Note: the PDK is modified. The flow below ran on IHP SG13G2 with a modified .lib file, in which the cells' delays, pin capacitances and power were randomly rescaled. The results are therefore not those of the original IHP SG13G2. The other PDK files (.lef, .gds, wire RC) are unchanged.

**config.mk**
```make
export PLATFORM = ihp-sg13g2
export DESIGN_NAME = pipe_scheduler
export DESIGN_NICKNAME = d
export VERILOG_FILES = /design/src/rtl/pipe_scheduler.sv
export SDC_FILE = /design/constraint.sdc
export NUM_CORES = 1
export LEC_CHECK = 0
export BUFFER_PORTS_ARGS = -buffer_cell sg13g2_buf_2
export CELL_PAD_IN_SITES_DETAIL_PLACEMENT = 2
export CELL_PAD_IN_SITES_GLOBAL_PLACEMENT = 2
export CORE_MARGIN = 24
export CORE_UTILIZATION = 25
export DETAILED_ROUTE_END_ITERATION = 16
export LIB_FILES = /design/modified/sg13g2_stdcell_typ_1p20V_25C.lib
export PLACE_DENSITY_LB_ADDON = 0.12
export SETUP_SLACK_MARGIN = 0.1
export SLEW_MARGIN = 20
export SYNTH_ARGS = -nofsm -noshare
export SYNTH_HDL_FRONTEND = slang
export SYNTH_SLANG_ARGS = --single-unit
```
**constraint.sdc**
```tcl
create_clock -name clk -period 2.3 [get_ports clk]
set_clock_uncertainty 0.15 [all_clocks]
set_input_delay 0.46 -clock clk [delete_from_list [all_inputs] [get_ports clk]]
set_output_delay 0.46 -clock clk [all_outputs]
set_load 0.03 [all_outputs]
```
**src/rtl/pipe_scheduler.sv**
```systemverilog
// pipe_scheduler
//   Game-state machine and obstacle stream for Flappy Block. Once per frame
//   tick while running, scrolls every active pipe slot left by SPEED pixels,
//   retires pipes that reach the left edge, flags a score when a pipe crosses
//   BIRD_X, and spawns a new pipe every SPAWN_FRAMES ticks with its gap
//   height taken (clamped) from the external LFSR. Also pulses the LFSR
//   reseed on each IDLE->RUN transition.
//
// Ports
//   clk          system clock, rising edge
//   rst          asynchronous active-low reset
//   frame_tick   one-cycle pulse per video frame
//   start        start / restart request (meaning depends on state)
//   collide      collision reported by the collision logic
//   rand_in      10-bit random value from the LFSR
//   rng_rst      one-cycle reseed pulse to the LFSR
//   state        00 IDLE, 01 RUN, 10 HALT
//   pipe_valid   per-slot occupied flags
//   pipe_x       per-slot left-edge x, slot i at [10i+9:10i]
//   pipe_gap     per-slot gap height, same packing as pipe_x
//   score_pulse  one-cycle pulse when a pipe crosses BIRD_X
module pipe_scheduler #(
    parameter int NPIPES       = 4,
    parameter int SCREEN_W     = 640,
    parameter int SPEED        = 2,
    parameter int SPAWN_FRAMES = 90,
    parameter int BIRD_X       = 160,
    parameter int GAP_MIN      = 20,
    parameter int GAP_MAX      = 147
) (
    input  logic                     clk,
    input  logic                     rst,
    input  logic                     frame_tick,
    input  logic                     start,
    input  logic                     collide,
    input  logic [9:0]               rand_in,
    output logic                     rng_rst,
    output logic [1:0]               state,
    output logic [NPIPES-1:0]        pipe_valid,
    output logic [NPIPES*10-1:0]     pipe_x,
    output logic [NPIPES*10-1:0]     pipe_gap,
    output logic                     score_pulse
);

    localparam int CW = (SPAWN_FRAMES > 1) ? $clog2(SPAWN_FRAMES) : 1;
    localparam logic [CW-1:0] CNT_LAST = CW'(SPAWN_FRAMES - 1);
    localparam logic [9:0] SCREEN_C  = 10'(SCREEN_W);
    localparam logic [9:0] SPEED_C   = 10'(SPEED);
    localparam logic [9:0] BIRD_C    = 10'(BIRD_X);
    localparam logic [9:0] GAP_MIN_C = 10'(GAP_MIN);
    localparam logic [9:0] GAP_MAX_C = 10'(GAP_MAX);

    typedef enum logic [1:0] {
        S_IDLE = 2'b00,
        S_RUN  = 2'b01,
        S_HALT = 2'b10
    } state_t;

    state_t            state_reg, state_next;
    logic [NPIPES-1:0] valid_reg, valid_next;
    logic [9:0]        x_reg    [NPIPES];
    logic [9:0]        x_next   [NPIPES];
    logic [9:0]        gap_reg  [NPIPES];
    logic [9:0]        gap_next [NPIPES];
    logic [CW-1:0]     cnt_reg, cnt_next;
    logic              rng_rst_reg, rng_rst_next;
    logic              score_reg, score_next;

    logic [9:0]        gap_clamped;
    logic              spawn_due;
    logic              placed;

    assign gap_clamped = (rand_in < GAP_MIN_C) ? GAP_MIN_C :
                         (rand_in > GAP_MAX_C) ? GAP_MAX_C : rand_in;
    assign spawn_due   = (cnt_reg == CNT_LAST);

    always_comb begin
        state_next   = state_reg;
        valid_next   = valid_reg;
        cnt_next     = cnt_reg;
        rng_rst_next = 1'b0;
        score_next   = 1'b0;
        placed       = 1'b0;
        for (int i = 0; i < NPIPES; i++) begin
            x_next[i]   = x_reg[i];
            gap_next[i] = gap_reg[i];
        end

        case (state_reg)
            S_IDLE: begin
                valid_next = '0;
                // Preload so the very first tick in RUN spawns a pipe.
                cnt_next   = CNT_LAST;
                if (start) begin
                    state_next   = S_RUN;
                    rng_rst_next = 1'b1;
                end
            end

            S_RUN: begin
                if (collide) begin
                    // Collision wins over a same-cycle tick: freeze everything.
                    state_next = S_HALT;
                end else if (frame_tick) begin
                    // Move / retire existing pipes from the pre-tick state.
                    for (int i = 0; i < NPIPES; i++) begin
                        if (valid_reg[i]) begin
                            if (x_reg[i] >= SPEED_C) begin
                                x_next[i] = x_reg[i] - SPEED_C;
                                if ((x_reg[i] >= BIRD_C) && ((x_reg[i] - SPEED_C) < BIRD_C))
                                    score_next = 1'b1;
                            end else begin
                                valid_next[i] = 1'b0;
                            end
                        end
                    end

                    cnt_next = spawn_due ? '0 : cnt_reg + 1'b1;

                    // Spawn into the lowest free slot after retirement; the
                    // new pipe is not moved this tick. Dropped if none free.
                    if (spawn_due) begin
                        for (int i = 0; i < NPIPES; i++) begin
                            if (!placed && !valid_next[i]) begin
                                valid_next[i] = 1'b1;
                                x_next[i]     = SCREEN_C;
                                gap_next[i]   = gap_clamped;
                                placed        = 1'b1;
                            end
                        end
                    end
                end
            end

            S_HALT: begin
                if (start) begin
                    state_next = S_IDLE;
                    valid_next = '0;
                end
            end

            default: begin
                state_next = S_IDLE;
                valid_next = '0;
            end
        endcase
    end

    always_ff @(posedge clk or negedge rst) begin
        if (!rst) begin
            state_reg   <= S_IDLE;
            valid_reg   <= '0;
            cnt_reg     <= '0;
            rng_rst_reg <= 1'b0;
            score_reg   <= 1'b0;
            for (int i = 0; i < NPIPES; i++) begin
                x_reg[i]   <= '0;
                gap_reg[i] <= '0;
            end
        end else begin
            state_reg   <= state_next;
            valid_reg   <= valid_next;
            cnt_reg     <= cnt_next;
            rng_rst_reg <= rng_rst_next;
            score_reg   <= score_next;
            for (int i = 0; i < NPIPES; i++) begin
                x_reg[i]   <= x_next[i];
                gap_reg[i] <= gap_next[i];
            end
        end
    end

    assign state       = state_reg;
    assign pipe_valid  = valid_reg;
    assign rng_rst     = rng_rst_reg;
    assign score_pulse = score_reg;

    for (genvar gi = 0; gi < NPIPES; gi++) begin : g_pack
        assign pipe_x[gi*10 +: 10]   = x_reg[gi];
        assign pipe_gap[gi*10 +: 10] = gap_reg[gi];
    end

endmodule

```
**ihp-sg13g2_excerpts/config.mk**
```make
# Some lines of ihp-sg13g2/config.mk
# A value set with ?= is a default, which the design's own settings replace.
export DONT_USE_CELLS += \
sg13g2_lgcp_1 \
sg13g2_sighold \
sg13g2_slgcp_1 \
sg13g2_dfrbp_2
export IO_PLACER_V ?= Metal2
export IO_PLACER_H ?= Metal3
export MIN_ROUTING_LAYER    ?= Metal2
export MAX_ROUTING_LAYER    ?= Metal5
```
**ihp-sg13g2_excerpts/tech.lef**
```lef
# Some lines of ihp-sg13g2/lef/sg13g2_tech.lef
LAYER Metal2
  TYPE ROUTING ;
  DIRECTION VERTICAL ;
  PITCH 0.48 ;
  WIDTH 0.20 ;
END Metal2
LAYER Metal3
  TYPE ROUTING ;
  DIRECTION HORIZONTAL ;
  PITCH 0.42 ;
  WIDTH 0.20 ;
END Metal3
LAYER Metal4
  TYPE ROUTING ;
  DIRECTION VERTICAL ;
  PITCH 0.48 ;
  WIDTH 0.20 ;
END Metal4
LAYER Metal5
  TYPE ROUTING ;
  DIRECTION HORIZONTAL ;
  PITCH 0.42 ;
  WIDTH 0.20 ;
END Metal5
# Some lines of ihp-sg13g2/lef/sg13g2_stdcell.lef
SITE CoreSite
  CLASS CORE ;
  SIZE 0.48 BY 3.78 ;
END CoreSite
```
**ihp-sg13g2_excerpts/setRC.tcl**
```tcl
# Some lines of ihp-sg13g2/setRC.tcl
# Resistance in kohm and capacitance in pF, per um of wire. Final timing uses extracted values instead.
set_layer_rc -layer Metal2 -resistance 2.53519E-03 -capacitance 1.69121E-04
set_layer_rc -layer Metal3 -resistance 1.54329E-03 -capacitance 1.82832E-04
set_layer_rc -layer Metal4 -resistance 6.31424E-04 -capacitance 1.66454E-04
set_layer_rc -layer Metal5 -resistance 6.84051E-04 -capacitance 8.57431E-05
set_wire_rc -signal -resistance 2.07259E-03 -capacitance 1.73072E-04
set_wire_rc -clock -resistance 2.48603E-03 -capacitance 1.44812E-04
```
**ihp-sg13g2_excerpts/modified/cells.lib**
```liberty
/* modified .lib: these are not the original PDK's values */
/* Excerpt of the modified library that the flow read. It holds, for a selection of cell families,
   the type with the most instances after synthesis (run 1). It also covers part of the worst setup
   path after layout (run 1). Delay tables are given for some arcs of that path, cut to the rows and
   columns near its slews and loads. Where several tables fit an arc's edges, the slowest sets its
   delay; tables that set no delay on this path are left out. Further tables are examples, with
   their first few index points only. Other cells, attributes and tables are omitted. */
/* /design/modified/sg13g2_stdcell_typ_1p20V_25C.lib (modified) */
library (sg13g2_stdcell_typ_1p20V_25C) {
  delay_model : table_lookup;
  capacitive_load_unit (1,pf);
  leakage_power_unit : "1pW";
  time_unit : "1ns";
  voltage_unit : "1V";
  input_threshold_pct_fall : 50;
  input_threshold_pct_rise : 50;
  nom_voltage : 1.2;
  output_threshold_pct_fall : 50;
  output_threshold_pct_rise : 50;
  slew_lower_threshold_pct_fall : 20;
  slew_lower_threshold_pct_rise : 20;
  slew_upper_threshold_pct_fall : 80;
  slew_upper_threshold_pct_rise : 80;
  power_lut_template (POWER_7x7ds1) {
    variable_1 : input_transition_time;
    variable_2 : total_output_net_capacitance;
  }
  lu_table_template (TIMING_DELAY_7x7ds1) {
    variable_1 : input_net_transition;
    variable_2 : total_output_net_capacitance;
  }
  power_lut_template (passive_POWER_7x1ds1) {
    variable_1 : input_transition_time;
  }
  cell (sg13g2_a21oi_1) {
    area : 9.072;
    cell_leakage_power : 234.678;
    pin (Y) {
      direction : "output";
      function : "!((A1*A2)+B1)";
      timing () {
        related_pin : "A1";
        timing_sense : negative_unate;
        timing_type : combinational;
        cell_rise (TIMING_DELAY_7x7ds1) {
          index_1 ("0.0186, 0.0966");
          index_2 ("0.001, 0.0234");
          values ( \
            "0.0623906, 0.237675", \
            "0.0966216, 0.280845" \
          );
        }
      }
    }
    pin (A1) {
      direction : "input";
      capacitance : 0.00247141;
    }
    pin (A2) {
      direction : "input";
      capacitance : 0.00250058;
    }
    pin (B1) {
      direction : "input";
      capacitance : 0.0023602;
    }
  }
  cell (sg13g2_and2_1) {
    area : 9.072;
    cell_leakage_power : 257.331;
    pin (X) {
      direction : "output";
      function : "(A*B)";
      timing () {
        related_pin : "A";
        timing_sense : positive_unate;
        timing_type : combinational;
        cell_rise (TIMING_DELAY_7x7ds1) {
          index_1 ("0.0186, 0.0966");
          index_2 ("0.001, 0.0234");
          values ( \
            "0.0590048, 0.120223", \
            "0.0876536, 0.149738" \
          );
        }
      }
    }
    pin (A) {
      direction : "input";
      capacitance : 0.00180522;
    }
    pin (B) {
      direction : "input";
      capacitance : 0.00180065;
    }
  }
  cell (sg13g2_buf_1) {
    area : 7.2576;
    cell_leakage_power : 153.341;
    pin (X) {
      direction : "output";
      function : "A";
    }
    pin (A) {
      direction : "input";
      capacitance : 0.0014712;
    }
  }
  cell (sg13g2_buf_2) {
    area : 9.072;
    pin (X) {
      direction : "output";
      function : "A";
      timing () {
        related_pin : "A";
        timing_sense : positive_unate;
        timing_type : combinational;
        cell_rise (TIMING_DELAY_7x7ds1) {
          index_1 ("0.174, 0.3294, 0.6408");
          index_2 ("0.001, 0.0468");
          values ( \
            "0.135393, 0.218993", \
            "0.175711, 0.264175", \
            "0.231078, 0.330911" \
          );
        }
      }
    }
    pin (A) {
      direction : "input";
      capacitance : 0.00170252;
    }
  }
  cell (sg13g2_dfrbpq_1) {
    area : 48.9888;
    cell_leakage_power : 1112.92;
    pin (Q) {
      direction : "output";
      function : "IQ";
      timing () {
        related_pin : "CLK";
        timing_sense : non_unate;
        timing_type : rising_edge;
        cell_fall (TIMING_DELAY_7x7ds1) {
          index_1 ("0.0186, 0.0966");
          index_2 ("0.0234, 0.039");
          values ( \
            "0.215392, 0.251043", \
            "0.254259, 0.290051" \
          );
        }
      }
    }
    pin (CLK) {
      direction : "input";
      capacitance : 0.00229883;
      internal_power () {
        rise_power (passive_POWER_7x1ds1) {
          index_1 ("0.0186, 0.0966");
          values ( \
            "0.00740136, 0.00714254" \
          );
        }
      }
    }
    pin (D) {
      direction : "input";
      capacitance : 0.00117828;
    }
    pin (RESET_B) {
      direction : "input";
      capacitance : 0.00422193;
    }
    ff (IQ,IQN) {
      clear : "RESET_B'";
      clocked_on : "CLK";
      next_state : "D";
    }
  }
  cell (sg13g2_inv_1) {
    area : 5.4432;
    cell_leakage_power : 126.006;
    pin (Y) {
      direction : "output";
      function : "!(A)";
      timing () {
        related_pin : "A";
        timing_sense : negative_unate;
        timing_type : combinational;
        cell_rise (TIMING_DELAY_7x7ds1) {
          index_1 ("0.0186, 0.0966, 0.174");
          index_2 ("0.001, 0.0234, 0.039");
          values ( \
            "0.0185082, 0.0764072, 0.115323", \
            "0.0358501, 0.114641, 0.155108", \
            "0.0445134, 0.144927, 0.190113" \
          );
        }
      }
    }
    pin (A) {
      direction : "input";
      capacitance : 0.00278143;
    }
  }
  cell (sg13g2_mux2_1) {
    area : 18.144;
    cell_leakage_power : 344.875;
    pin (X) {
      direction : "output";
      function : "(!S*A0)+(S*A1)";
      timing () {
        related_pin : "S";
        timing_sense : negative_unate;
        timing_type : combinational;
        when : "(A0 * !A1)";
        cell_fall (TIMING_DELAY_7x7ds1) {
          index_1 ("0.0966, 0.174, 0.3294");
          index_2 ("0.001, 0.0234");
          values ( \
            "0.166832, 0.230857", \
            "0.187468, 0.251378", \
            "0.217069, 0.28107" \
          );
        }
      }
      internal_power () {
        related_pin : "S";
        rise_power (POWER_7x7ds1) {
          index_1 ("0.0186, 0.0966, 0.174");
          index_2 ("0.001, 0.0234, 0.039");
          values ( \
            "0.0056276, 0.00586357, 0.00588062", \
            "0.00557097, 0.00579497, 0.00583118", \
            "0.00555162, 0.00573173, 0.00576992" \
          );
        }
      }
    }
    pin (A0) {
      direction : "input";
      capacitance : 0.00197419;
    }
    pin (A1) {
      direction : "input";
      capacitance : 0.00204807;
    }
    pin (S) {
      direction : "input";
      capacitance : 0.00358572;
    }
  }
  cell (sg13g2_nand2_1) {
    area : 7.2576;
    cell_leakage_power : 116.181;
    pin (Y) {
      direction : "output";
      function : "!(A*B)";
    }
    pin (A) {
      direction : "input";
      capacitance : 0.00230874;
    }
    pin (B) {
      direction : "input";
      capacitance : 0.0023825;
    }
  }
  cell (sg13g2_nand2b_1) {
    area : 9.072;
    pin (Y) {
      direction : "output";
      function : "!(!A_N*B)";
      timing () {
        related_pin : "A_N";
        timing_sense : positive_unate;
        timing_type : combinational;
        cell_fall (TIMING_DELAY_7x7ds1) {
          index_1 ("0.0186, 0.0966, 0.174");
          index_2 ("0.001, 0.0234");
          values ( \
            "0.0833249, 0.211052", \
            "0.126161, 0.254678", \
            "0.152737, 0.281649" \
          );
        }
      }
    }
    pin (A_N) {
      direction : "input";
      capacitance : 0.00179374;
    }
    pin (B) {
      direction : "input";
      capacitance : 0.0024203;
    }
  }
  cell (sg13g2_nor2_1) {
    area : 7.2576;
    cell_leakage_power : 217.26;
    pin (Y) {
      direction : "output";
      function : "!(A+B)";
      timing () {
        related_pin : "A";
        timing_sense : negative_unate;
        timing_type : combinational;
        cell_rise (TIMING_DELAY_7x7ds1) {
          index_1 ("0.0966, 0.174");
          index_2 ("0.0234, 0.039");
          values ( \
            "0.191798, 0.276474", \
            "0.217324, 0.30308" \
          );
        }
      }
    }
    pin (A) {
      direction : "input";
      capacitance : 0.00200685;
    }
    pin (B) {
      direction : "input";
      capacitance : 0.00192658;
    }
  }
  cell (sg13g2_o21ai_1) {
    area : 9.072;
    cell_leakage_power : 243.149;
    pin (Y) {
      direction : "output";
      function : "!((A1+A2)*B1)";
      timing () {
        related_pin : "A1";
        timing_sense : negative_unate;
        timing_type : combinational;
        cell_rise (TIMING_DELAY_7x7ds1) {
          index_1 ("0.0186, 0.0966");
          index_2 ("0.001, 0.0234, 0.039");
          values ( \
            "0.0768677, 0.257171, 0.380632", \
            "0.109651, 0.294437, 0.418223" \
          );
        }
      }
      internal_power () {
        related_pin : "B1";
        rise_power (POWER_7x7ds1) {
          index_1 ("0.0186, 0.0966");
          index_2 ("0.001, 0.0234");
          values ( \
            "0.00144996, 0.00188966", \
            "0.00131865, 0.00168758" \
          );
        }
      }
    }
    pin (A1) {
      direction : "input";
      capacitance : 0.00236009;
    }
    pin (A2) {
      direction : "input";
      capacitance : 0.00233842;
    }
    pin (B1) {
      direction : "input";
      capacitance : 0.00224674;
    }
  }
  cell (sg13g2_or2_1) {
    area : 9.072;
    cell_leakage_power : 141.321;
    pin (X) {
      direction : "output";
      function : "(A+B)";
      timing () {
        related_pin : "A";
        timing_sense : positive_unate;
        timing_type : combinational;
        cell_rise (TIMING_DELAY_7x7ds1) {
          index_1 ("0.0186, 0.0966, 0.174");
          index_2 ("0.001, 0.0234, 0.039");
          values ( \
            "0.0597487, 0.129681, 0.17572", \
            "0.0991422, 0.16963, 0.215725", \
            "0.124547, 0.195956, 0.242008" \
          );
        }
      }
    }
    pin (A) {
      direction : "input";
      capacitance : 0.00192563;
    }
    pin (B) {
      direction : "input";
      capacitance : 0.00179175;
    }
  }
  cell (sg13g2_tielo) {
    area : 7.2576;
    cell_leakage_power : 152.14;
    pin (L_LO) {
      direction : "output";
      function : "0";
    }
  }
  cell (sg13g2_xnor2_1) {
    area : 14.5152;
    cell_leakage_power : 461.598;
    pin (Y) {
      direction : "output";
      function : "!(A^B)";
      timing () {
        related_pin : "A";
        timing_sense : non_unate;
        timing_type : combinational;
        cell_rise (TIMING_DELAY_7x7ds1) {
          index_1 ("0.0186, 0.0966, 0.174");
          index_2 ("0.001, 0.0234");
          values ( \
            "0.0826821, 0.283351", \
            "0.124545, 0.332246", \
            "0.150552, 0.374478" \
          );
        }
      }
    }
    pin (A) {
      direction : "input";
      capacitance : 0.00528448;
    }
    pin (B) {
      direction : "input";
      capacitance : 0.00478301;
    }
  }
}
```
(results with the modified .lib)
=== Word-level counts from Yosys, hierarchy flattened ===
Index checks and enable logic that the tools add are counted.

* Register bits after elaboration: 95
* Input bits: 15
* Logic and storage cells: 148

* $lt $le $gt $ge: 14
* Multiplexer cells: 83
* Eq/ne operators: 8
* Reduce and logical (&&, ||, !) cells: 23
* Add/subtract/negate cells: 5
* Bitwise gates (word level): 2

{| class="wikitable"
|+ Operators with widths
! kind !! number
|-
| 10-bit two-way mux || 14
|-
| 1-bit two-way mux || 55
|-
| 10-bit by 2-bit >= comparator with 1-bit output, second input constant || 4
|-
| 10-bit by 8-bit >= comparator with 1-bit output, second input constant || 4
|-
| 10-bit by 8-bit less-than comparator with 1-bit output, second input constant || 4
|-
| 40-bit two-way mux || 1
|-
| 10-bit by 2-bit subtractor with 10-bit output, second input constant || 4
|-
| 7-bit two-way mux || 3
|-
| 5-bit AND reduction || 4
|-
| 4-bit two-way mux || 4
|-
| 7-bit case mux with 2 select lines || 1
|-
| 3-bit AND reduction || 4
|-
| 10-bit by 8-bit > comparator with 1-bit output, second input constant || 1
|-
| 10-bit by 5-bit less-than comparator with 1-bit output, second input constant || 1
|-
| 2-bit inequality test, second input constant || 5
|-
| 4-bit case mux with 2 select lines || 1
|-
| 7-bit by 1-bit adder with 7-bit output, second input constant || 1
|-
| 7-bit equality test, second input constant || 1
|-
| 1-bit logical AND || 7
|-
| 1-bit logical NOT || 6
|-
| 2-bit two-way mux || 3
|-
| 2-bit case mux with 3 select lines || 1
|-
| 2-bit by 1-bit equality test with 1-bit output, second input constant || 1
|-
| 2-bit equality test, second input constant || 1
|-
| 3 further kinds || 4
|}

=== Longest topological paths before layout ===
Gate-level depths: netlist (run 1).

* Word-level depth: 32
* Depth in mapped cells: 9
* Gate-level depth less buffers: 5

=== Worst setup path before layout (run 1) ===
No wires, ideal clock.

* Kind: input-to-reg
* Start point: input port collide
* End point: register gap_reg (netlist bit pipe_gap[30])
* Data arrival time: 1417 ps
* Path slack: 608 ps
* Cell stages on the path: 7
* Path through: nand2b_1 > nor2_1 > buf_4 > nand4_1 > nor4_2 > buf_8 > mux2_1

* Longest elaborated chain between the ends: 2

{| class="wikitable"
|+ Ends and longest elaborated chain
! what !! line !! text
|-
| start, declared || 35 || <nowiki>input logic collide,</nowiki>
|-
| 1-bit inverter (no line) || - ||
|-
| 5-bit AND reduction (no line) || - ||
|-
| end signal, assigned by index || 168 || <nowiki>gap_reg[i] <= gap_next[i];</nowiki>
|-
| end, declared || 63 || <nowiki>logic [9:0] gap_reg [NPIPES];</nowiki>
|}

No other way between the ends.
A chain may end at the register's enable or synchronous reset.

=== Worst setup path in the final report (run 1) ===
* Start point: register state_reg[1] (netlist: state[1])
* End point: register gap_reg (netlist bit pipe_gap[24])

* Longest elaborated chain between the ends: 2

{| class="wikitable"
|+ Ends and longest elaborated chain
! what !! line !! text
|-
| start, declared || 59 || <nowiki>state_t state_reg, state_next;</nowiki>
|-
| start signal, assigned || 161 || <nowiki>state_reg <= state_next;</nowiki>
|-
| 2-bit by 1-bit equality test with 1-bit output || 89 || <nowiki>case (state_reg)</nowiki>
|-
| 5-bit AND reduction (no line) || - ||
|}

No other way between the ends.

=== Cells and area after synthesis (run 1), for the excerpt's cell types ===
{| class="wikitable"
|+ Instances and area
! cell !! number !! total area (µm²)
|-
| dfrbpq_1 || 83 || 4066.1
|-
| o21ai_1 || 53 || 480.8
|-
| buf_1 || 47 || 341.1
|-
| mux2_1 || 35 || 635.0
|-
| nor2_1 || 31 || 225.0
|-
| inv_1 || 28 || 152.4
|-
| nand2_1 || 26 || 188.7
|-
| a21oi_1 || 20 || 181.4
|-
| nand2b_1 || 14 || 127.0
|-
| and2_1 || 8 || 72.6
|-
| or2_1 || 5 || 45.4
|-
| buf_2 || 4 || 36.3
|-
| xnor2_1 || 2 || 29.0
|-
| tielo || 1 || 7.3
|-
| types not in the excerpt (21) || 123 || 1456.5
|-
| all cells || 480 || 8044.6
|}

=== Slew, load and delay along the final worst setup path (run 1) ===
Loads are pin plus wire capacitance. Wire resistance can move a delay away from a plain table lookup.

* Kind: reg-to-reg
* Clock arrival at the launching flip-flop: 0.2894 ns

{| class="wikitable"
|+ Arcs
! cell !! pins !! transitions !! wire delay to the input (ns) !! input slew (ns) !! load capacitance (pF) !! arc delay (ns) !! output arrival (ns)
|-
| dfrbpq_1 || CLK to Q || rise to fall || 0.0000 || 0.0307 || 0.0272 || 0.2300 || 0.5194
|-
| nand2b_1 || A_N to Y || fall to fall || 0.0003 || 0.0917 || 0.0124 || 0.1887 || 0.7084
|-
| nor2_1 || A to Y || fall to rise || 0.0001 || 0.1230 || 0.0262 || 0.2152 || 0.9237
|-
| nand4_1 || B to Y || rise to fall || 0.0006 || 0.2152 || 0.0146 || 0.3270 || 1.2514
|-
| nor3_1 || C to Y || fall to rise || 0.0002 || 0.2722 || 0.0104 || 0.1995 || 1.4510
|-
| buf_2 || A to X || rise to rise || 0.0002 || 0.1809 || 0.0461 || 0.2189 || 1.6701
|-
| mux2_1 || S to X || rise to fall || 0.0016 || 0.1194 || 0.0030 || 0.1787 || 1.8503
|}

* Data arrival time: 1.8503 ns
* Required time: 2.3180 ns
* Path slack: 0.4677 ns

(results with the modified .lib)
==> results.md, run 1 <==
* Least-Margin Pin Slew at between 400 and 500 ps
* Initial core utilization at 0.258
* CP top delay family: simple AND/OR/NAND/NOR gates
* Mean Syn Cell Area at between 15 and 20 um2
* Area grow syn2layout at 19.5%
* Design Area, Final at 0.00962 mm2
* Primary FF master, synth: dfrbpq_1
* Post-route setup slack at approximately 470 ps
* Post-Syn Area at 0.00805 mm2
* Routability cong. at around 0.52
* N_diodes at 0
* Top post-synthesis cells by area: dfrbpq_1 (51%), mux2_1 (7.9%), o21ai_1 (6.0%), buf_1 (4.2%), nor2_1 (2.8%)
* Cell chain of the critical path: nand2b_1, nor2_1, nand4_1, nor3_1, buf_2, mux2_1
* Syn. warnings at 1
* Maxcap violations at 0
* Metal3 WL at slightly below 10 mm
* Post-synth top cells: dfrbpq_1 (83), o21ai_1 (53), buf_1 (47), mux2_1 (35), nor2_1 (31)
* Worst Path Max Fanout at 8
* Clk buf depth at 2
* CP max stage delay at around 330 ps
* Final min period at ~1800 ps
* Crit share post-route at 0.797
* RSZ-0062 raised after global routing: false
* Fmax at 546 MHz
* # hold bufs at CTS at 0
* Overflow after GRT at 0
* Metal4 wire len at roughly 76 um
* Fin nets at 596
* Max-slew violation count at 0
* Failing checks: max-fanout violations
* CP required at 2320 ps
* Drt wl/cell at 36.0 um
* Port bufs at 90
* First-pass GRT wire length at 32.1 mm
* Slew margin rel. at 0.834
* Root Driver: buf_8
* #FFs+latches synth at a little over 80
* H-tree levels at 4
* Vias in the first global route at ~4200
* Total GRT Usage at 0.0564
* CP max-delay cell: nand4_1
* Placement Setup Slack at about 200 ps
* Vias/cell at roughly 6.2
* Worst Setup Start Kind: flop
* Status: finished with violations
* Row count at 46
* Layout cell share with drive strength beyond 1 at 0.228
* Synth cell types at 35
* Leak at roughly 3500 nW
* Critical Path Sink Type: flop
* Drt pass-1 iters at 4
* Kind of critical path: reg -> reg
* CTS tree: done
* Die Y at around 230 um
* Starting DRT DRC Count at about 120
* PD cells at slightly above 400 mW/mm2
* Top Ports at just over 100
* Buffers and inverters on the worst path at 1
* CTS resizes at 0
* Largest net degree at the start of global routing at 17
* DRC at 0
* Syn Inst Count at 480
* Area share of the largest cell type after synthesis at 0.505
* Setup TNS at 0 ps
* Worst-Skew Late Latency at ~290 ps
* Tap cells at 0
* Post-layout util at 0.309
* Postcts setup bufs at 0
* Final setup fails at 0
* Wire length on Metal2 at about 12 mm
* Die area at between 0.05 and 0.06 mm2
* Seq/Total Area, Yosys at 0.505
* Final hold violations at 0
* Worst EP arrival at about 1900 ps
* Most common cell in the netlist: dfrbpq_1
* Core area at 0.0311 mm2
* DP Area at a little under 0.009 mm2
* Multi-input logic area at about 0.0032 mm2
* Max reg flops at 36
* FF+latch area at approximately 0.004 mm2
* Clock slew at reported path FFs at ~30 ps
* Largest area contributor in the netlist: dfrbpq_1
* Tightest Hold Check Type: reg -> reg
* CTS buffer count at 17
* Fillcell total at roughly 2100
* Post-Route WL at 21.3 mm
* Vias at approximately 3700
* Die width at 227 um
* Initial antenna violation count at 0
* Max VDD drop at around 3.9 mV
* Total chip power at 0.00397 W
* Max-fanout violation count at 1
* Detail Route Antenna Nets at 0
* DP Wirelength at between 15 and 20 mm
* CTS sink count at just over 80
==> through the flow <==
| stage | instances | hold WS, ps |
|---|---|---|
| 6_report | 592 | 163 |
| 3_5_place_dp | 562 | 152 |
| 4_1_cts | 592 | 160 |
| 3_3_place_gp | 562 | 145 |
| 2_1_floorplan | 491 | 123 |
| 5_1_grt | 592 | 177 |
==> where the power goes <==
part | switching, W | internal [W] | total (W)
combinational | 0.000479 | 0.000260 | 0.000739
clock | 0.000420 | 0.00122 | 0.00165
sequential | 0.000110 | 0.00147 | 0.00158
==> path summary, 6_finish.rpt <==
| path | start | to | slack [ps] | cells after the start |
|---|---|---|---|---|
| max | state[1] | pipe_gap[24] | 470 | 6 |
| min | pipe_gap[5] | pipe_gap[5] | 160 | 1 |
| max reg2reg | state[1] | pipe_gap[24] | 470 | 6 |
| min reg2reg | pipe_gap[5] | pipe_gap[5] | 160 | 1 |
| max in group asynchronous | rst | pipe_x[18] | 1110 | 3 |
| min in group asynchronous | rst | pipe_x[38] | 320 | 1 |
==> routing by layer <==
metal / global-route usage / part of all wire / vias up
Metal1: - / - / 1893
Metal2: 0.138 / 0.54 / 1750
Metal3: 0.0923 / 0.45 / 10
Metal4: 0 / 0.0036 / 0
Metal5: 0 / 0 / -
==> cells in the final DEF (no fill, tap or decap) <==
cell type and instances:
nor2b_1 11, o21ai_1 53, and4_2 1, buf_16 16, buf_4 13, mux2_1 35, buf_1 40, nand3_1 19
dfrbpq_1 83, and3_1 1, nor4_2 3, nand2b_2 1, nand3b_1 3, or4_1 3, nor4_1 9, a21o_1 13
buf_8 1, xnor2_1 2, nand2_1 26, or2_2 3, buf_2 92, nor3_1 20, and2_1 8, nand4_1 8
a21oi_1 20, and4_1 1, or2_1 5, nor3_2 1, nand2b_1 14, a22oi_1 12, inv_1 28, or3_2 1
mux2_2 3, tielo 12, nor2_1 31
==> worst register-to-register path, stage by stage (launching register included) <==
cell and delay (ps):
dfrbpq_1 230, nand2b_1 190, nor2_1 220, nand4_1 330, nor3_1 200, buf_2 220, mux2_1 180
==> logic make-up after synthesis <==
logic type	share of synthesized area
simple gates	0.195
compound gates	0.119
buf+inv	0.0900
flops	0.505
mux	0.0864
xor+xnor	0.00361
other cells	0.000902
==> area by class of cell <==
type | instances | area share
Multi-Input combinational cell | 307 | 0.338
Tie cell | 12 | 0.00906
Sequential cell | 83 | 0.423
Timing Repair Buffer | 132 | 0.117
Clock buffer | 30 | 0.0975
Inverter | 28 | 0.0158
Note: power is estimated with default switching activity, not from simulation.
==> run 2: changes to the inputs <==
- ABC_AREA: not set -> 1
- clock period: 2.3 -> 1.62 ns (I/O delays scaled with it)
(results with the modified .lib)
==> results.md, run 2 <==
* Top Ports at roughly 100
* Final setup fails at 0
* Die area at around 0.055 mm2
* Worst Setup Start Kind: flop
* CP required at approximately 1600 ps
* Fmax at about 660 MHz
* Crit share post-route at 0.939
* RSZ-0062 raised after global routing: true
* Least-Margin Pin Slew at ~300 ps
* Post-Route WL at around 24 mm
* Max-fanout violation count at 1
* Layout cell share with drive strength beyond 1 at 0.381
* Cells after DPL at between 700 and 800
* Maxcap violations at 0
* # hold bufs at CTS at 0
* Root Driver: buf_8
* Drt wl/cell at 28.7 um
* Tap cells at 0
* Worst EP arrival at 1550 ps
* Die width at between 200 and 250 um
* Drt pass-1 iters at 4
* CTS tree: done
* CTS buffer count at 17
* Port bufs at 90
* Largest area contributor in the netlist: dfrbpq_1
* Tightest Hold Check Type: in -> reg
* Most frequent cells in the layout: buf_2 (111), inv_1 (109), nor2_1 (102)
* Area share of the largest cell type after synthesis at 0.469
* Commonest non-fill, non-tap cell in the layout: buf_2
* Post-layout util at 0.356
* Total chip power at about 0.0085 W
* Vias at 4506
* Failing checks: max-fanout violations
* Top layer in use: Metal4
* Overflow after GRT at 0
* Vias/cell at about 5.3
* Clk buf depth at 2
* Primary FF master, synth: dfrbpq_1
* First-pass GRT wire length at roughly 36 mm
* Metal3 WL at about 11 mm
* Kind of critical path: reg -> reg
* Final min period at between 1500 and 2000 ps
* #FFs+latches synth at between 80 and 90
* Leak at roughly 3600 nW
* Critical Path Sink Type: flop
* Initial antenna violation count at 0
* Die Y at approximately 230 um
* Largest net degree at the start of global routing at 17
* N_diodes at 0
* Synth cell types at 30
* Syn. warnings at 1
* H-tree levels at 4
* Routability cong. at approximately 0.51
* Max VDD drop at ~6.2 mV
* Fin cells at roughly 840
* Worst Path Max Fanout at 5
* Worst-Skew Late Latency at around 290 ps
* Seq/Total Area, Yosys at 0.469
* Status: finished with violations
* Detail Route Antenna Nets at 0
* Row count at 48
* Slew margin rel. at 0.880
* Most common cell in the netlist: nor2_1
* Vias in the first global route at between 5000 and 6000
* DP Wirelength at roughly 19 mm
* Post-synth top cells: nor2_1 (153), inv_1 (118), dfrbpq_1 (83), a21oi_1 (48), nor3_1 (42)
* Final hold violations at 0
* Syn Inst Count at around 630
* Mean Syn Cell Area at around 14 um2
* Setup TNS at 0 ps
* CTS sink count at 83
* Total GRT Usage at 0.0579
* Hold slack at 52.7 ps
* Starting DRT DRC Count at 99
* Top post-synthesis cells by area: dfrbpq_1 (47%), nor2_1 (13%), inv_1 (7.4%), a21oi_1 (5.0%), nor3_1 (4.4%)
* PD cells at roughly 700 mW/mm2
* Initial core utilization at 0.257
* Wire length on Metal2 at 13.6 mm
* Core area at 0.0337 mm2
* DRC at 0
* Fin nets at between 800 and 900
* Metal4 wire len at around 130 um
* Area grow syn2layout at 38.5%
* Max-slew violation count at 0
* Clock slew at reported path FFs at around 30 ps
* Max reg flops at 36
* Post-Syn Area at 0.00867 mm2
-- run 2: worst paths after layout --
check	startpoint	to	slack, ps	depth (start not counted)
min in group asynchronous	rst	pipe_gap[14]	160	1
min	start	rng_rst	50	3
max reg2reg	cnt_reg[3]	pipe_gap[37]	100	12
min reg2reg	pipe_gap[24]	pipe_gap[24]	140	2
max in group asynchronous	rst	pipe_x[31]	650	3
max	cnt_reg[3]	pipe_gap[37]	100	12
-- run 2: cell families (layout without fill, tap and decap cells) --
kind of cell | Yosys count | after routing | synth area share
simple gates | 294 | 294 | 0.296
buf+inv | 164 | 368 | 0.134
flops | 83 | 83 | 0.469
compound gates | 74 | 74 | 0.0803
xor+xnor | 12 | 12 | 0.0201
other cells | 1 | 12 | 0.000837
-- run 2: timing repair --
action,4_1_cts,5_1_grt
resized for setup,33,149
pin swaps,4,27
setup buffers,18,17
setup endpoints to repair,45,75
endpoints found under the hold margin,0,0
-- run 2: power breakdown --
group | switching [W] | total (W) | internal (W)
combinational | 0.00202 | 0.00340 | 0.00138
sequential | 0.000300 | 0.00274 | 0.00244
clock | 0.000607 | 0.00235 | 0.00174
total | 0.00293 | 0.00849 | 0.00556
-- run 2: per-stage QoR --
stage,worst slack [ps],cell area [um2]
floorplan,119,8750
global placement,11.9,9780
detailed placement,-47.0,9780
CTS,67.3,11000
global route,-34.8,12000
finish,98.2,12000
-- run 2: per-layer routing --
| layer | vias up | track usage |
|---|---|---|
| Metal5 | - | 0 |
| Metal3 | 14 | 0.0933 |
| Metal1 | 2425 | - |
| Metal2 | 2067 | 0.143 |
| Metal4 | 0 | 0 |
-- run 2: final cells by class --
class	instances	area (um2)
Fill cell	2351	21700
Sequential cell	83	4070
Multi-Input combinational cell	380	3970
Timing Repair Buffer	211	2190
Clock buffer	30	938
Inverter	127	757
Tie cell	12	87.1
-- run 2: worst max-delay path, stage by stage, from the launching register on --
cell and delay [ps]:
dfrbpq_2 190, inv_2 30, nor2_2 40, nand3_1 120
nor4_2 120, nor2b_2 150, nand2_2 100, buf_8 120
nor3_2 130, buf_2 140, nor2b_1 30, nor2_1 50
inv_1 30
==> run 3: changes to the inputs <==
- CORE_MARGIN: 24 -> not set
(results with the modified .lib)
==> results.md, run 3 (synthesis results as in run 2) <==
* Tap cells at 0
* DRC at 0
* Die area at 0.0489 mm2
* Fmax at between 600 and 700 MHz
* Overflow after GRT at 0
* H-tree levels at 4
* Total GRT Usage at 0.0643
* Top Ports at a little over 100
* Starting DRT DRC Count at roughly 130
* Initial core utilization at 0.257
* Vias at 4528
* Status: finished with violations
* Row count at 48
* RSZ-0062 raised after global routing: true
* Clk buf depth at 2
* Routability cong. at around 0.52
* Worst EP arrival at ~1600 ps
* Max reg flops at 36
* Max-fanout violation count at 1
* Final setup fails at 0
* Port bufs at 90
* Fin cells at roughly 850
* Root Driver: buf_8
* Slew margin rel. at 0.835
* Switching Fraction at 0.343
* Vias in the first global route at roughly 5100
* Drt pass-1 iters at 4
* Fin nets at 855
* Die width at between 200 and 250 um
* Drt wl/cell at between 20 and 30 um
* CP max stage delay at about 200 ps
* Clock slew at reported path FFs at ~30 ps
* CP required at roughly 1700 ps
* Detail Route Antenna Nets at 0
* Pint at ~0.0055 W
* Final min period at around 1500 ps
* Sequential share of power at 0.323
* Most frequent cells in the layout: buf_2 (116), inv_1 (113), nor2_1 (111)
* Failing checks: max-fanout violations
* # hold bufs at CTS at 0
* DP Area at around 0.01 mm2
* Design Area, Final at between 0.01 and 0.015 mm2
* CTS buffer count at 17
* Psw at 0.00288 W
* Vias/cell at approximately 5.3
* CTS tree: done
* Worst Setup Start Kind: flop
* Die Y at between 200 and 250 um
* Largest net degree at the start of global routing at 17
* Core area at approximately 0.034 mm2
* Initial antenna violation count at 0
* Final hold violations at 0
* Worst-Skew Late Latency at 300 ps
* Worst Path Max Fanout at 3
* N_diodes at 0
* CP max-delay cell: dfrbpq_2
* Crit share post-route at 0.949
* Commonest non-fill, non-tap cell in the layout: buf_2
* Layout cell share with drive strength beyond 1 at 0.358
* Leak at ~3600 nW
* DP Wirelength at 18.2 mm
* Max-slew violation count at 0
* Post-Route WL at between 20 and 25 mm
* Area grow syn2layout at 36.0%
* Cells after DPL at ~770
* Max VDD drop at 6.66 mV
* Maxcap violations at 0
* Kind of critical path: reg -> reg
* Clock power share at 0.279
* PD cells at 713 mW/mm2
* Tightest Hold Check Type: in -> reg
* Setup TNS at 0 ps
* Cell chain of the critical path: inv_2, nor2_2, nand3_1, nor4_2, nor2b_2, buf_2, inv_2, buf_1, buf_1, buf_1, buf_1, nor3_2, nor2_2, nor2_2, nor2_2, inv_1
* Critical Path Sink Type: flop
* CTS sink count at just over 80
* Comb pwr share at 0.398
* Least-Margin Pin Slew at 414 ps
* First-pass GRT wire length at 35.4 mm
[run 3: cell types whose count changed in the layout (fill, tap and decap cells not counted), moves of 7 or more]
cell,delta
nor2_2,-9
buf_8,-7
nor2_1,+9
buf_1,+8
[run 3: critical path, delay by kind of cell, from the launching register on]
kind                   cells  cell delay, ps
flip-flops                 1             200
AND/OR/NAND/NOR            8             600
buffers and inverters      8             470
[run 3: worst paths after layout]
| check | start | to | slack, ps | depth (start not counted) |
|---|---|---|---|---|
| max reg2reg | cnt_reg[3] | pipe_valid[3] | 80 | 16 |
| max in group asynchronous | rst | pipe_gap[7] | 630 | 3 |
| min reg2reg | pipe_gap[26] | pipe_gap[26] | 130 | 2 |
| max | cnt_reg[3] | pipe_valid[3] | 80 | 16 |
| min | start | rng_rst | 60 | 3 |
| min in group asynchronous | rst | pipe_x[9] | 380 | 2 |
[run 3: power by group through the flow]
stage | clock (W) | sequential (W) | combinational (W)
CTS | 0.00240 | 0.00271 | 0.00303
detailed placement | 0 | 0.00272 | 0.00294
floorplan | 0 | 0.00321 | 0.00128
global placement | 0 | 0.00271 | 0.00284
global route | 0.00248 | 0.00278 | 0.00376
finish | 0.00234 | 0.00271 | 0.00335
[run 3: metrics by stage]
stage | total power [W] | util | setup WS (ps) | hold WS, ps
floorplan | 0.00449 | - | 119 | 121
global route | 0.00903 | 0.350 | -80.5 | 26.5
global placement | 0.00555 | 0.289 | 1.70 | 134
finish | 0.00840 | 0.350 | 82.7 | 55.5
detailed placement | 0.00565 | 0.289 | -40.0 | 134
CTS | 0.00814 | 0.325 | 68.4 | 31.4
[run 3: cell type report]
type                       count  area [um2]
clock buffer                  30         938
fill                        2406       21900
inverter                     127         728
multi-input combinational    380        3900
sequential                    83        4080
tie                           12        87.1
timing repair buffer         219        2060
[run 3: routing by layer]
layer,GRT usage,up-vias,routed length (um)
Metal1,-,2444,-
Metal2,0.157,2066,13400
Metal3,0.105,18,10300
Metal4,0,0,100
Metal5,0,-,0
[run 3: what timing repair did]
item,CTS,global route
setup buffers,18,30
pin swaps,2,28
setup endpoints to repair,38,73
gates resized for setup,22,124
cloned,0,0
